--- config.mk ---
export PLATFORM = asap7
export DESIGN_NAME = bcd_pp_accumulator
export DESIGN_NICKNAME = d
export VERILOG_FILES = /design/src/rtl/bcd_pkg.sv /design/src/rtl/bcd_digit_add.sv /design/src/rtl/bcd_pp_accumulator.sv
export SDC_FILE = /design/constraint.sdc
export NUM_CORES = 1
export LEC_CHECK = 0
export BUFFER_PORTS_ARGS = -buffer_cell BUFx4_ASAP7_75t_R
export CORE_MARGIN = 3
export CORE_UTILIZATION = 33
export CORNER = BC
export DETAILED_ROUTE_END_ITERATION = 7
export GPL_TIMING_DRIVEN = 0
export PLACE_DENSITY_LB_ADDON = 0.15
export SKIP_LAST_GASP = 1
export SYNTH_ARGS = -nofsm -noshare
export SYNTH_HDL_FRONTEND = slang
export SYNTH_SLANG_ARGS = --single-unit
--- constraint.sdc ---
# times in ps, capacitances in fF
create_clock -name clk -period 1620 [get_ports clk]
set_clock_uncertainty 5 [all_clocks]
set_input_delay 243 -clock clk [delete_from_list [all_inputs] [get_ports clk]]
set_output_delay 243 -clock clk [all_outputs]
set_load 5 [all_outputs]
--- src/rtl/bcd_pkg.sv ---
// Shared types and constants for the BCD partial-product accumulator.
package bcd_pkg;

    // One packed BCD digit.
    typedef logic [3:0] bcd_digit_t;

    // Largest legal BCD digit value.
    localparam bcd_digit_t BCD_MAX = 4'd9;

    // Accumulator control states.
    typedef enum logic [1:0] {
        IDLE = 2'd0,
        ADD  = 2'd1,
        DONE = 2'd2
    } acc_state_t;

endpackage

--- src/rtl/bcd_digit_add.sv ---
// Single-digit BCD adder: a + b + carry_in -> digit and decimal carry.
// Sums above 9 are wrapped by subtracting 10. Illegal input digits are not
// rejected; they follow the same rule.
module bcd_digit_add
    import bcd_pkg::*;
(
    input  bcd_digit_t a_i,
    input  bcd_digit_t b_i,
    input  logic       cin_i,
    output bcd_digit_t sum_o,
    output logic       cout_o
);

    logic [4:0] raw_sum;
    logic [4:0] adj_sum;

    // Binary sum followed by the decimal correction.
    always_comb begin
        raw_sum = {1'b0, a_i} + {1'b0, b_i} + {4'b0000, cin_i};
        adj_sum = raw_sum - 5'd10;
        if (raw_sum > {1'b0, BCD_MAX}) begin
            sum_o  = adj_sum[3:0];
            cout_o = 1'b1;
        end else begin
            sum_o  = raw_sum[3:0];
            cout_o = 1'b0;
        end
    end

endmodule

--- src/rtl/bcd_pp_accumulator.sv ---
// Digit-serial decimal accumulator.
// Each shifted BCD partial product is added into the accumulator one digit
// per clock. The adder is shared by all digit positions.
// The result is offered on a valid/ready port after the last partial product.
// Optional build macro BCD_ACC_CHECK_EN adds a sticky err_bcd output.
// err_bcd flags any accepted partial-product digit above 9.
module bcd_pp_accumulator
    import bcd_pkg::*;
#(
    parameter int N_DIGITS   = 5,
    parameter int ACC_DIGITS = 10,
    localparam int SHIFT_W   = $clog2(ACC_DIGITS)
) (
    input  logic                    clk,
    input  logic                    rst,
    input  logic                    pp_valid,
    output logic                    pp_ready,
    input  logic [4*N_DIGITS-1:0]   pp_data,
    input  logic [SHIFT_W-1:0]      pp_shift,
    input  logic                    pp_last,
    output logic                    res_valid,
    input  logic                    res_ready,
    output logic [4*ACC_DIGITS-1:0] res_data,
    output logic                    res_overflow
`ifdef BCD_ACC_CHECK_EN
    ,
    output logic                    err_bcd
`endif
);

    // Digit index must count through a full ripple across the accumulator.
    // The position adds shift and index with headroom.
    localparam int IDX_W = $clog2(ACC_DIGITS) + 1;
    localparam int P_W   = SHIFT_W + IDX_W + 1;

    acc_state_t              state_q, state_d;
    bcd_digit_t              acc_q [ACC_DIGITS];
    logic [4*N_DIGITS-1:0]   pp_data_q;
    logic [SHIFT_W-1:0]      shift_q;
    logic                    last_q;
    logic [IDX_W-1:0]        idx_q, idx_d;
    logic                    carry_q, carry_d;
    logic                    ovf_q, ovf_d;

    logic                    accept;
    logic                    acc_we;
    logic                    acc_clr;
    logic [P_W-1:0]          pos;
    logic                    in_range;
    bcd_digit_t              acc_digit;
    bcd_digit_t              pp_digit;
    bcd_digit_t              sum_digit;
    logic                    sum_carry;

    assign accept    = (state_q == IDLE) && pp_valid;
    assign pp_ready  = (state_q == IDLE);
    assign res_valid = (state_q == DONE);
    assign res_overflow = ovf_q;

    assign pos      = P_W'(shift_q) + P_W'(idx_q);
    assign in_range = (pos < P_W'(ACC_DIGITS));

    // Select the accumulator digit at the current position.
    // Out-of-range positions read 0.
    always_comb begin
        acc_digit = '0;
        for (int k = 0; k < ACC_DIGITS; k++) begin
            if (pos == P_W'(k)) begin
                acc_digit = acc_q[k];
            end
        end
    end

    // Select partial-product digit i; indices past the operand contribute 0.
    always_comb begin
        pp_digit = '0;
        for (int k = 0; k < N_DIGITS; k++) begin
            if (idx_q == IDX_W'(k)) begin
                pp_digit = pp_data_q[4*k +: 4];
            end
        end
    end

    bcd_digit_add u_digit_add (
        .a_i    (acc_digit),
        .b_i    (pp_digit),
        .cin_i  (carry_q),
        .sum_o  (sum_digit),
        .cout_o (sum_carry)
    );

    // Next-state logic: handshakes, digit stepping, carry ripple and overflow.
    always_comb begin
        state_d = state_q;
        idx_d   = idx_q;
        carry_d = carry_q;
        ovf_d   = ovf_q;
        acc_we  = 1'b0;
        acc_clr = 1'b0;
        case (state_q)
            IDLE: begin
                if (pp_valid) begin
                    idx_d   = '0;
                    carry_d = 1'b0;
                    state_d = ADD;
                end
            end
            ADD: begin
                idx_d = idx_q + IDX_W'(1);
                if (in_range) begin
                    acc_we  = 1'b1;
                    carry_d = sum_carry;
                    // A carry out of the top digit has nowhere to go.
                    if (sum_carry && (pos == P_W'(ACC_DIGITS - 1))) begin
                        ovf_d = 1'b1;
                    end
                end else begin
                    // Digits shifted past the top are dropped.
                    // Any nonzero value lost this way is overflow.
                    carry_d = 1'b0;
                    if ((pp_digit != '0) || carry_q) begin
                        ovf_d = 1'b1;
                    end
                end
                // Leave after the operand digits once no carry remains to ripple.
                // A carry at the top digit has already been counted as overflow.
                if ((idx_q >= IDX_W'(N_DIGITS - 1)) &&
                    (!carry_d || (pos >= P_W'(ACC_DIGITS - 1)))) begin
                    state_d = last_q ? DONE : IDLE;
                end
            end
            DONE: begin
                if (res_ready) begin
                    acc_clr = 1'b1;
                    ovf_d   = 1'b0;
                    state_d = IDLE;
                end
            end
            default: begin
                state_d = IDLE;
            end
        endcase
    end

    // Control registers: state, digit index, carry and sticky overflow.
    always_ff @(posedge clk) begin
        if (rst) begin
            state_q <= IDLE;
            idx_q   <= '0;
            carry_q <= 1'b0;
            ovf_q   <= 1'b0;
        end else begin
            state_q <= state_d;
            idx_q   <= idx_d;
            carry_q <= carry_d;
            ovf_q   <= ovf_d;
        end
    end

    // Capture the offered partial product on acceptance.
    always_ff @(posedge clk) begin
        if (rst) begin
            pp_data_q <= '0;
            shift_q   <= '0;
            last_q    <= 1'b0;
        end else if (accept) begin
            pp_data_q <= pp_data;
            shift_q   <= pp_shift;
            last_q    <= pp_last;
        end
    end

    // Accumulator digits are written only at the current position.
    // Each digit is also exposed directly on the result bus.
    genvar gi;
    generate
        for (gi = 0; gi < ACC_DIGITS; gi++) begin : g_acc
            // Digit register: cleared by reset or result handshake, else written when addressed.
            always_ff @(posedge clk) begin
                if (rst || acc_clr) begin
                    acc_q[gi] <= '0;
                end else if (acc_we && (pos == P_W'(gi))) begin
                    acc_q[gi] <= sum_digit;
                end
            end
            assign res_data[4*gi +: 4] = acc_q[gi];
        end
    endgenerate

`ifdef BCD_ACC_CHECK_EN
    logic err_q;
    logic bad_digit;

    // Flag any non-decimal digit in the offered partial product.
    always_comb begin
        bad_digit = 1'b0;
        for (int k = 0; k < N_DIGITS; k++) begin
            if (pp_data[4*k +: 4] > BCD_MAX) begin
                bad_digit = 1'b1;
            end
        end
    end

    // Sticky error flag: set on acceptance of a bad digit, cleared with the result.
    always_ff @(posedge clk) begin
        if (rst || acc_clr) begin
            err_q <= 1'b0;
        end else if (accept && bad_digit) begin
            err_q <= 1'b1;
        end
    end

    assign err_bcd = err_q;
`endif

endmodule

==> metrics.txt, run 1 <==
grt ovf 0; hpwl dp around 1500 um; Routed Antenna Nets 0; Area Overhead vs Synth 18.4%; post-synthesis xor/xnor area fraction 2.16%; GPL Wtd Cong roughly 0.58; crit path time final between 600 and 700 ps; Leak around 54 nW; CTS root buf BUFx4; DRT Pass-1 Iters 4; final hold violation count 0; total die area 413 um2; total track usage 5.42%; average cell area after synthesis 0.123 um2; Site Rows 52; Inserted Diodes 0; # hold bufs at CTS 0; number of I/O port buffers 71; outcome completed; post-synthesis adder-cell area fraction ~1.9%; Final Slew Violations 0; warnings from Yosys 1; Hold Path End res_overflow; H-tree depth 3; Tcrit/Tclk final 37.6%; Fmax achieved between 1500 and 2000 MHz; vias per inst 7.32; sequential area share after synthesis 31.9%; # Max-Cap Violations 0; total CTS buffers 9; drt drc 0; Max clock buf depth 2; CP bufs+invs 6; largest net degree at the start of global routing 15; ys async rst share 0%; critical path type register to register; largest family of logic cells by synthesized area simple AND/OR/NAND/NOR gates; Req. time, crit path roughly 1700 ps; Post-layout nets ~670; clk slew on worst S/H paths roughly 20 ps; Gates resized, CTS repair 0; Die Ht a little over 20 um; final setup fails 0; dominant synthesized flop cell DFFHQNx1; RSZ-0062 raised after global routing no; simple logic cell fraction of the synthesized area 28.7%; Clk Latency, worst-skew pair approximately 50 ps; Routed WL 1890 um; fillers approximately 1.0k; Hold Startpoint res_overflow; Syn Nets roughly 590; number of global-route vias before repair between 4k and 5k; Post-Syn Instances roughly 550; worst r2r path cells 23; Worst slew margin 59.4%; r2r setup slk about 1000 ps; CTS tree done; global-route wire length before repair 2810 um; Routed WL per cell between 2 and 3 um; design area 80.1 um2; CP Cell Sequence BUFx3, MAJx2, MAJx2, INVx1, FAx1, NAND2x1, OR3x1, BUFx3, OA33x2, OA211x2, AND3x1, FAx1, INVx1, AO32x1, AO21x2, NAND2x1, FAx1, INVx1, AND4x1, AO33x2, OR3x1, BUFx6f, AO21x2; DP Area just under 80 um2; Max IR drop VDD ~0.00074 V; setup bufs post-CTS 0; DR iter-0 viols about 120; Worst Tran Pin Value 130 ps; crit path launch idx_q[1]; post-synth design cell area roughly 68 um2; die width ~20 um; PwrDens ~2500 nW/um2; TNS Setup 0 ps; worst r2r src idx_q[1]; number of synthesized register bits 74; Largest delay share family, worst path compound AO/OA/AOI/OAI gates; critical path endpoint category register; CP Launch Type register; vias around 5.4k; reg2reg end acc_q[7][3]; CP peak stage delay just under 70 ps; layout cell share with drive strength beyond 1 about two fifths; clk sinks 74; WP data arrival 652 ps; HP Class register to register; Critical Path Fanout Max 10; Initial Utilization about a third; core area 200 um2; hold path depth 2; Compound-Gate Fraction of Synth Area ~26%; Ports slightly above 70; Yosys cell types 42; CP max stage cell FAx1
kinds of logic (layout without fill, tap and decap cells):
family	after synthesis	in the layout
buf+inv	106	193
compound gates	142	142
simple gates	214	214
fa+ha+maj	7	7
xor+xnor	9	9
flops	74	74
cell type report:
| type | instances | area, um2 | area share, % |
|---|---|---|---|
| multi-input cells | 372 | 39.7 | 49.6 |
| flip-flops and latches | 74 | 21.6 | 26.9 |
| repair buffers | 71 | 7.25 | 9.05 |
| plain buffers | 43 | 3.59 | 4.48 |
| well taps | 104 | 3.03 | 3.79 |
| inverters | 63 | 2.77 | 3.46 |
| clock buffers | 11 | 1.47 | 1.84 |
| clock inverters | 5 | 0.714 | 0.892 |
cell usage after synthesis, drive strengths merged (2+ instances only):
library cell	n	area share (%)
AND2	16	2.1
AND3	42	5.4
AND4	9	1.4
AO21	39	5.3
AO211	5	1.7
AO32	2	0.34
AOI21	3	0.52
AOI211	3	0.78
AOI22	12	2.6
AOI221	2	0.60
BUF	43	5.3
DFFHQN	74	32
FA	5	1.5
INV	63	4.1
MAJ	2	0.39
NAND2	49	6.3
NAND3	2	0.47
NOR2	28	3.6
OA21	7	1.1
OA211	45	7.8
OA22	9	1.9
OA222	2	0.52
OAI21	4	0.69
OAI22	3	0.65
OR2	10	1.3
OR3	34	4.4
OR4	23	3.5
XNOR2	6	1.4
XOR2	3	0.71
state kept, by name (all words and copies together) (netlist names):
register	flops
res_overflow	1
carry_q	1
pp_data_q	20
shift_q	4
state_q	2
acc_q	40
idx_q	5
last_q	1
layout by cell type, fill, tap and decap left out, types with 2 or more instances in the layout:
master	count
INVx1	62
BUFx4	80
AOI221x1	2
NOR2x1	28
DFFHQNx1	74
OR4x1	23
AOI211x1	3
OR3x1	34
OR2x2	10
MAJx2	2
OA22x2	9
XOR2x2	3
OA211x2	45
AO32x1	2
XNOR2x2	5
OA21x2	7
NAND2x1	49
BUFx6f	5
OAI21x1	4
NAND3x1	2
FAx1	5
AO21x1	28
BUFx2	32
OAI22x1	3
OA222x2	2
AOI21x1	3
AND4x1	7
AND3x1	42
AND2x2	16
BUFx3	6
INVx5	2
AO21x2	11
AO211x2	5
AOI22x1	12
AND4x2	2
through the flow:
step / util, % / cells / setup slack [ps] / power, W / hold WS (ps)
after floorplan: - / 552 / 1060 / 0.000135 / 39.8
after global placement: 38.9 / 727 / 1025 / 0.000148 / 41.0
after detailed placement: 38.9 / 727 / 1017 / 0.000148 / 42.5
after CTS: 40.0 / 743 / 1016 / 0.000201 / 42.8
after global routing: 40.0 / 743 / 994 / 0.000206 / 43.4
final: 40.0 / 743 / 1011 / 0.000200 / 42.6
per-layer routing:
| metal | wire (um) | share of wire [%] | track usage (%) |
|---|---|---|---|
| M7 | 0 | 0 | 0 |
| M6 | 0 | 0 | 0 |
| M5 | 56 | 3.0 | 1.28 |
| M4 | 180 | 9.5 | 2.46 |
| M3 | 910 | 48 | 11.1 |
| M2 | 743 | 39 | 11.4 |
worst max-delay path by stage:
stage	end	slack (ps)	cells after the start
final	acc_q[7][3]	1011	23
after global routing	acc_q[7][3]	994	23
after CTS	acc_q[1][3]	1016	23
after detailed placement	acc_q[3][3]	1017	23
after global placement	acc_q[2][3]	1025	23
after floorplan	acc_q[0][3]	1060	23
power breakdown:
part	switching (W)	internal, W
Combinational	0.0000387	0.0000289
Clock	0.0000294	0.0000254
Sequential	0.00000362	0.0000743
Total	0.0000717	0.000129
worst reg2reg max path, delay by kind of cell (launching register included):
kind / cells / stage delay [ps]
AO/OA/AOI/OAI: 6 / 159
adder cells (fa/ha/maj): 5 / 156
buffers and inverters: 6 / 104
flip-flops: 1 / 53
AND/OR/NAND/NOR: 6 / 131
Power figures use the tool's default switching activity.
==> run 2, diff against run 1 <==
--- a/config.mk
+++ b/config.mk
@@ -5,6 +5,7 @@
 export SDC_FILE = /design/constraint.sdc
 export NUM_CORES = 1
 export LEC_CHECK = 0
+export ABC_AREA = 1
 export BUFFER_PORTS_ARGS = -buffer_cell BUFx4_ASAP7_75t_R
 export CORE_MARGIN = 3
 export CORE_UTILIZATION = 33
==> constraint.sdc (replaced) <==
# times in ps, capacitances in fF
create_clock -name clk -period 540 [get_ports clk]
set_clock_uncertainty 5 [all_clocks]
set_input_delay 81 -clock clk [delete_from_list [all_inputs] [get_ports clk]]
set_output_delay 81 -clock clk [all_outputs]
set_load 5 [all_outputs]
==> metrics.txt, run 2 <==
GPL Wtd Cong 0.529 (-8.4%); final hold violation count 0 (unchanged); total die area 398 um2 (-3.6%); CTS root buf BUFx4; Flop pwr share 36.7% (-2.2 points); # Max-Cap Violations 0 (unchanged); Worst slew margin 48.7% (-11 points); Fmax achieved 1920 MHz (+17%); critical path type register to register; post-synth design cell area 64.2 um2 (-5.1%); main area contributors after synthesis DFFHQNx1 (34%), NAND2x1 (9.4%), INVx1 (7.6%); Final Slew Violations 0 (unchanged); dominant synthesized flop cell DFFHQNx1; HP Class register to register; path length in cells of the critical path 20 (-13%); combinational share of power 26.2% (-7.5 points); r2r setup slk 19 ps (-991 ps); H-tree depth 3 (unchanged); warnings from Yosys 1 (unchanged); DR iter-0 viols 95 (-18%); post-synthesis xor/xnor area fraction 2.34% (+0.18 points); Top Registers acc_q x40, pp_data_q x20, idx_q x5; TNS Setup 0 ps (unchanged); Tcrit/Tclk final 96.4% (+59 points); DP Area 74.6 um2 (-4.3%); Largest delay share family, worst path adder cells; largest family of logic cells by synthesized area simple AND/OR/NAND/NOR gates; Routed WL 1630 um (-14%); Final WS setup 19.2 ps (-991 ps); final setup fails 0 (unchanged); crit path time final 521 ps (-88.5 ps); layout cell share with drive strength beyond 1 31.9% (-7.5 points); dpl ws -46.3 ps (-1063 ps); Routed WL per cell 2.20 um (-14%); average cell area after synthesis 0.118 um2 (-3.5%); design area 78.6 um2 (-1.9%); PwrDens 7760 nW/um2 (+210%); Commonest cells post-synth INVx1 (111), DFFHQNx1 (74), NAND2x1 (69); number of synthesized register bits 74 (unchanged); Inserted Diodes 0 (unchanged); CP peak stage delay 65 ps (-3 ps); cell mode on critical path FAx1; Clk Latency, worst-skew pair 50 ps (about the same); largest area contributor in the netlist DFFHQNx1; fillers 1000 (-4.4%); Largest register FFs 40 (unchanged); worst r2r src idx_q[1]; RSZ-0062 raised after global routing no; CP Cell Sequence XOR2x2, AO21x1, OA21x2, FAx1, INVx1, AOI21x1, BUFx6f, AND3x1, AOI221x1, OA21x2, AND5x2, FAx1, INVx1, BUFx3, NAND2x1, OAI21x1, AOI21x1, FAx1, XNOR2x2, OAI21x1; most flop-heavy register acc_q; grt ovf 0 (unchanged); sequential area share after synthesis 33.6% (+1.7 points); Post-layout nets 668 (unchanged); NetSw 0.000186 W (+160%); Leak 53.3 nW (-0.96%); Hold Startpoint res_overflow; CP Launch Type register; number of I/O port buffers 71 (unchanged); area share of the largest cell type after synthesis 33.6% (+1.7 points); # hold bufs at CTS 0 (unchanged); CTS tree done; Routed Antenna Nets 0 (unchanged); Initial Utilization 34.3% (+0.48 points); Site Rows 50 (-3.8%); Req. time, crit path 573 ps (-1090 ps); DRT Pass-1 Iters 4 (unchanged); Area Overhead vs Synth 22.4%; Die Ht 19.9 um (-1.8%); most common cell after layout, fill and taps aside INVx1; Design Power 0.000610 W (+200%); largest net degree at the start of global routing 14 (-1); Max clock buf depth 2 (unchanged); reg2reg end acc_q[0][3]; clk slew on worst S/H paths 19 ps (about the same); hpwl dp 1300 um (-14%); WP data arrival 554 ps (-98 ps); area of the multi-input gates 36.6 um2 (-7.8%); global-route wire length before repair 2430 um (-14%); CP max stage cell FAx1; Ports 72 (unchanged); top-count cell post-synth INVx1; drt drc 0 (unchanged); Yosys cell types 40 (-4.8%); number of global-route vias before repair 4395 (-12%); worst r2r path cells 20 (-13%); hold path depth 1 (-1); Syn Nets 577 (-1.5%); Post-Syn Instances 543 (-1.6%); most frequent cells in the layout INVx1 (109), BUFx4 (80), DFFHQNx1 (71), NAND2x1 (68), OAI21x1 (40); post-synthesis adder-cell area fraction 1.59% (-0.31 points); CP bufs+invs 4 (-2); simple logic cell fraction of the synthesized area 30.0% (+1.3 points); Max IR drop VDD 0.00220 V (+200%); sw frac 30.4% (-5.4 points); clk sinks 74 (unchanged); die width 19.9 um (-1.8%); total CTS buffers 9 (unchanged); ys async rst share 0% (unchanged); vias 4695 (-14%); total track usage 4.91% (-0.51 points); Hold Path End res_overflow; Int Pwr 0.000425 W (+230%); core area 187 um2 (-6.4%); Compound-Gate Fraction of Synth Area 22.2% (-3.8 points); vias per inst 6.35 (-13%); Critical Path Fanout Max 5 (-5); outcome completed; Clk pwr share 37.1% (+9.7 points); critical path endpoint category register; Worst Tran Pin Value 164 ps (+34.2 ps); Register Area 21.6 um2 (+0.20%)
==> run 2: metal layers <==
layer | track usage [%] | up-vias | routed length (um)
M1 | - | 1936 | -
M2 | 10.4 | 2495 | 641
M3 | 9.60 | 214 | 762
M4 | 2.54 | 50 | 164
M5 | 1.35 | 0 | 57
M6 | 0 | 0 | 0
M7 | 0 | - | 0
==> run 2: final cells by class <==
cell class / instances / area share (%)
Inverter: 117 / 6.70
Buffer: 18 / 1.73
Multi-Input combinational cell: 336 / 46.6
Clock inverter: 1 / 0.148
Clock buffer: 15 / 3.58
Timing Repair Buffer: 78 / 10.1
Tap cell: 100 / 3.71
Sequential cell: 74 / 27.5
==> run 2: worst max-delay path by stage <==
stage               startpoint          end  slack [ps]
global placement      idx_q[1]  acc_q[1][3]         -42
floorplan             idx_q[1]  acc_q[0][3]        0.04
finish                idx_q[1]  acc_q[0][3]          19
global route          idx_q[1]  acc_q[6][1]         0.5
detailed placement    idx_q[1]  acc_q[1][3]         -46
CTS                   idx_q[1]  acc_q[0][3]           8
==> run 2: cell families after synthesis <==
family                     Yosys count
adders and majority gates            5
AOI/OAI and AO/OA                  121
DFF                                 74
buffers and inverters              135
xor gates and xnor gates             9
and+or+nand+nor                    199
==> run 2: power by group through the flow <==
stage | sequential (W) | clock, W | combinational, W
floorplan | 0.000232 | 0 | 0.000122
global placement | 0.000232 | 0 | 0.000152
detailed placement | 0.000232 | 0 | 0.000153
CTS | 0.000224 | 0.000229 | 0.000153
global route | 0.000224 | 0.000234 | 0.000168
finish | 0.000224 | 0.000227 | 0.000160
==> run 2: worst register-to-register path, delay by kind of cell, from the launching register on <==
family	cells	stage delay [ps]
buf+inv	4	73
flops	1	53
xor+xnor	2	77
compound gates	8	128
simple gates	3	46
fa+ha+maj	3	128
==> run 2: timing repair <==
item                                    CTS  global route
endpoints found under the hold margin     0             0
pin swaps                                 0             4
resized for setup                         0             4
setup buffers                             1             6
cloned                                    0             2
endpoints found under the setup margin   34            30
==> run 2: metrics by stage <==
stage | utilization, % | cells | hold WS [ps]
final | 42.0 | 739 | 31.9
after global routing | 42.0 | 739 | 32.8
after CTS | 41.4 | 731 | 32.1
after detailed placement | 39.8 | 714 | 31.9
after global placement | 39.8 | 714 | 31.9
after floorplan | - | 543 | 30.3
==> run 3, diff against run 2 <==
--- a/config.mk
+++ b/config.mk
@@ -5,7 +5,7 @@
 export SDC_FILE = /design/constraint.sdc
 export NUM_CORES = 1
 export LEC_CHECK = 0
-export ABC_AREA = 1
+export ABC_AREA = 0
 export BUFFER_PORTS_ARGS = -buffer_cell BUFx4_ASAP7_75t_R
 export CORE_MARGIN = 3
 export CORE_UTILIZATION = 33
==> metrics.txt, run 3 (same netlist as run 1, synthesis figures left out) <==
Req. time, crit path 576 ps (+3 ps); largest net degree at the start of global routing 15 (+1); Clk Latency, worst-skew pair 50 ps (about the same); dpl ws -55.7 ps (-9.31 ps); critical path endpoint category register; Die Ht 20.3 um (+1.8%); DR iter-0 viols 103 (+8.4%); number of I/O port buffers 71 (unchanged); crit path launch shift_q[0]; total die area 413 um2 (+3.7%); total track usage 5.48% (+0.57 points); Worst Setup EP acc_q[1][3]; Area Overhead vs Synth 22.3%; Max IR drop VDD 0.00201 V (-8.4%); # hold bufs at CTS 0 (unchanged); critical path type register to register; die width 20.3 um (+1.8%); Worst slew margin 81.5% (+33 points); hpwl dp 1520 um (+17%); worst r2r src shift_q[0]; worst r2r path cells 24 (+20%); global-route wire length before repair 2830 um (+17%); CTS tree done; fillers 1037 (+3.7%); Fmax achieved 1890 MHz (-1.3%); Worst Tran Pin Value 59.1 ps (-105 ps); # Max-Cap Violations 0 (unchanged); Top Registers acc_q x40, pp_data_q x20, idx_q x5; Routed Antenna Nets 0 (unchanged); Final WS setup 12.0 ps (-7.12 ps); core area 200 um2 (+6.8%); Tcrit/Tclk final 97.8% (+1.3 points); clk slew on worst S/H paths 20 ps (about the same); Leak 57.4 nW (+7.6%); GPL Wtd Cong 0.571 (+7.9%); Critical Path Fanout Max 5 (unchanged); total CTS buffers 9 (unchanged); crit path time final 528 ps (+7.12 ps); Largest register FFs 40 (unchanged); drt drc 0 (unchanged); WP data arrival 564 ps (+10 ps); Max clock buf depth 2 (unchanged); most flop-heavy register acc_q; RSZ-0062 raised after global routing yes; HP Class primary input to register; CP Launch Type register; number of global-route vias before repair 5052 (+15%); vias 5507 (+17%); final setup fails 0 (unchanged); vias per inst 7.18 (+13%); reg2reg end acc_q[1][3]; Post-layout nets 692 (+3.6%); Ports 72 (unchanged); r2r setup slk 12 ps (-7 ps); PwrDens 7380 nW/um2 (-4.9%); grt ovf 0 (unchanged); most frequent cells in the layout BUFx4 (80), DFFHQNx1 (72), INVx1 (59), NAND2x1 (45), OA211x2 (45); layout cell share with drive strength beyond 1 43.4% (+12 points); final core utilization 41.3% (-0.65 points); Routed WL 1910 um (+18%); Final Slew Violations 0 (unchanged); Routed WL per cell 2.50 um (+13%); DRT Pass-1 Iters 4 (unchanged); Site Rows 52 (+4.0%); final hold violation count 0 (unchanged); CTS root buf BUFx4; outcome completed; Register Area 21.6 um2 (about the same); H-tree depth 3 (unchanged); clk sinks 74 (unchanged); area of the multi-input gates 40.0 um2 (+9.4%); Inserted Diodes 0 (unchanged); Initial Utilization 33.8% (-0.48 points); most common cell after layout, fill and taps aside BUFx4
-- run 3: cell count changes in the layout (fill, tap and decap cells not counted), sizes merged, moves of 7 or more --
cell   change
AND2      -10
OR3       +33
NAND2     -24
AOI21     -12
AND3      +12
INV       -51
OR2       +10
OA22       +9
AO22       -9
AO21      +27
OA211     +17
BUF       +38
OAI21     -36
AOI22      +7
-- run 3: worst min path at each step --
stage,depth (start not counted),end,start,slack [ps]
floorplan,2,res_overflow,res_overflow,40
global placement,2,res_overflow,res_overflow,41
detailed placement,2,res_overflow,res_overflow,42
CTS,2,carry_q,rst,37
global route,2,carry_q,rst,37
finish,2,carry_q,rst,39
-- run 3: per-layer routing --
metal  vias up  global-route usage, %  routed length [um]
M7           -                      0                   0
M6           0                      0                   0
M5           0                   1.58                  68
M4          54                   2.41                 187
M3         304                   11.3                 935
M2        3003                   11.3                 722
M1        2146                      -                   -
-- run 3: stage by stage --
step / cells / power, W / hold slack [ps] / TNS [ps] / area (um2)
3_5_place_dp: 727 / 0.000444 / 41.9 / -946 / 77.9
3_3_place_gp: 727 / 0.000443 / 41.0 / -866 / 77.9
5_1_grt: 767 / 0.000628 / 36.8 / -9.41 / 82.7
6_report: 767 / 0.000610 / 38.6 / 0 / 82.7
4_1_cts: 760 / 0.000606 / 36.9 / 0 / 81.8
2_1_floorplan: 552 / 0.000404 / 39.8 / -142 / 67.6
-- run 3: critical path, cell delays in order (launching register included) --
cell and delay [ps]:
DFFHQNx2 45, OR2x2 20, MAJx2 19, MAJx2 19
INVx2 7, FAx1 23, NAND2x1 29, BUFx3 19
OR3x1 13, BUFx6f 12, OA22x2 15, OA222x2 25
AND3x2 23, FAx1 14, INVx1 14, AO32x1 24
AO21x2 19, NAND2x2 9, FAx1 52, INVx1 15
AND4x1 23, AO33x2 22, OR3x1 17, BUFx3 19
AO21x2 16
-- run 3: area by class of cell --
cell class / instances / share of cell area (%)
buffer: 42 / 4.39
clock buffer: 11 / 1.68
clock inverter: 5 / 0.882
inverter: 63 / 3.42
multi-input combinational: 372 / 48.4
sequential: 74 / 26.1
tap: 104 / 3.67
timing repair buffer: 96 / 11.4
-- run 3: what timing repair did --
| item | 4_1_cts | 5_1_grt |
|---|---|---|
| setup endpoints to repair | 30 | 11 |
| resized for setup | 7 | 12 |
| gates cloned | 0 | 1 |
| pin swaps | 7 | 13 |
| setup buffers | 17 | 7 |
-- run 3: report_power, final --
group / switching (W) / total, W / leakage (nW) / internal (W)
Sequential: 0.0000101 / 0.000233 / 12.2 / 0.000223
Combinational: 0.000121 / 0.000218 / 43.6 / 0.0000973
Clock: 0.0000864 / 0.000159 / 1.56 / 0.0000725
Total: 0.000217 / 0.000610 / 57.4 / 0.000393
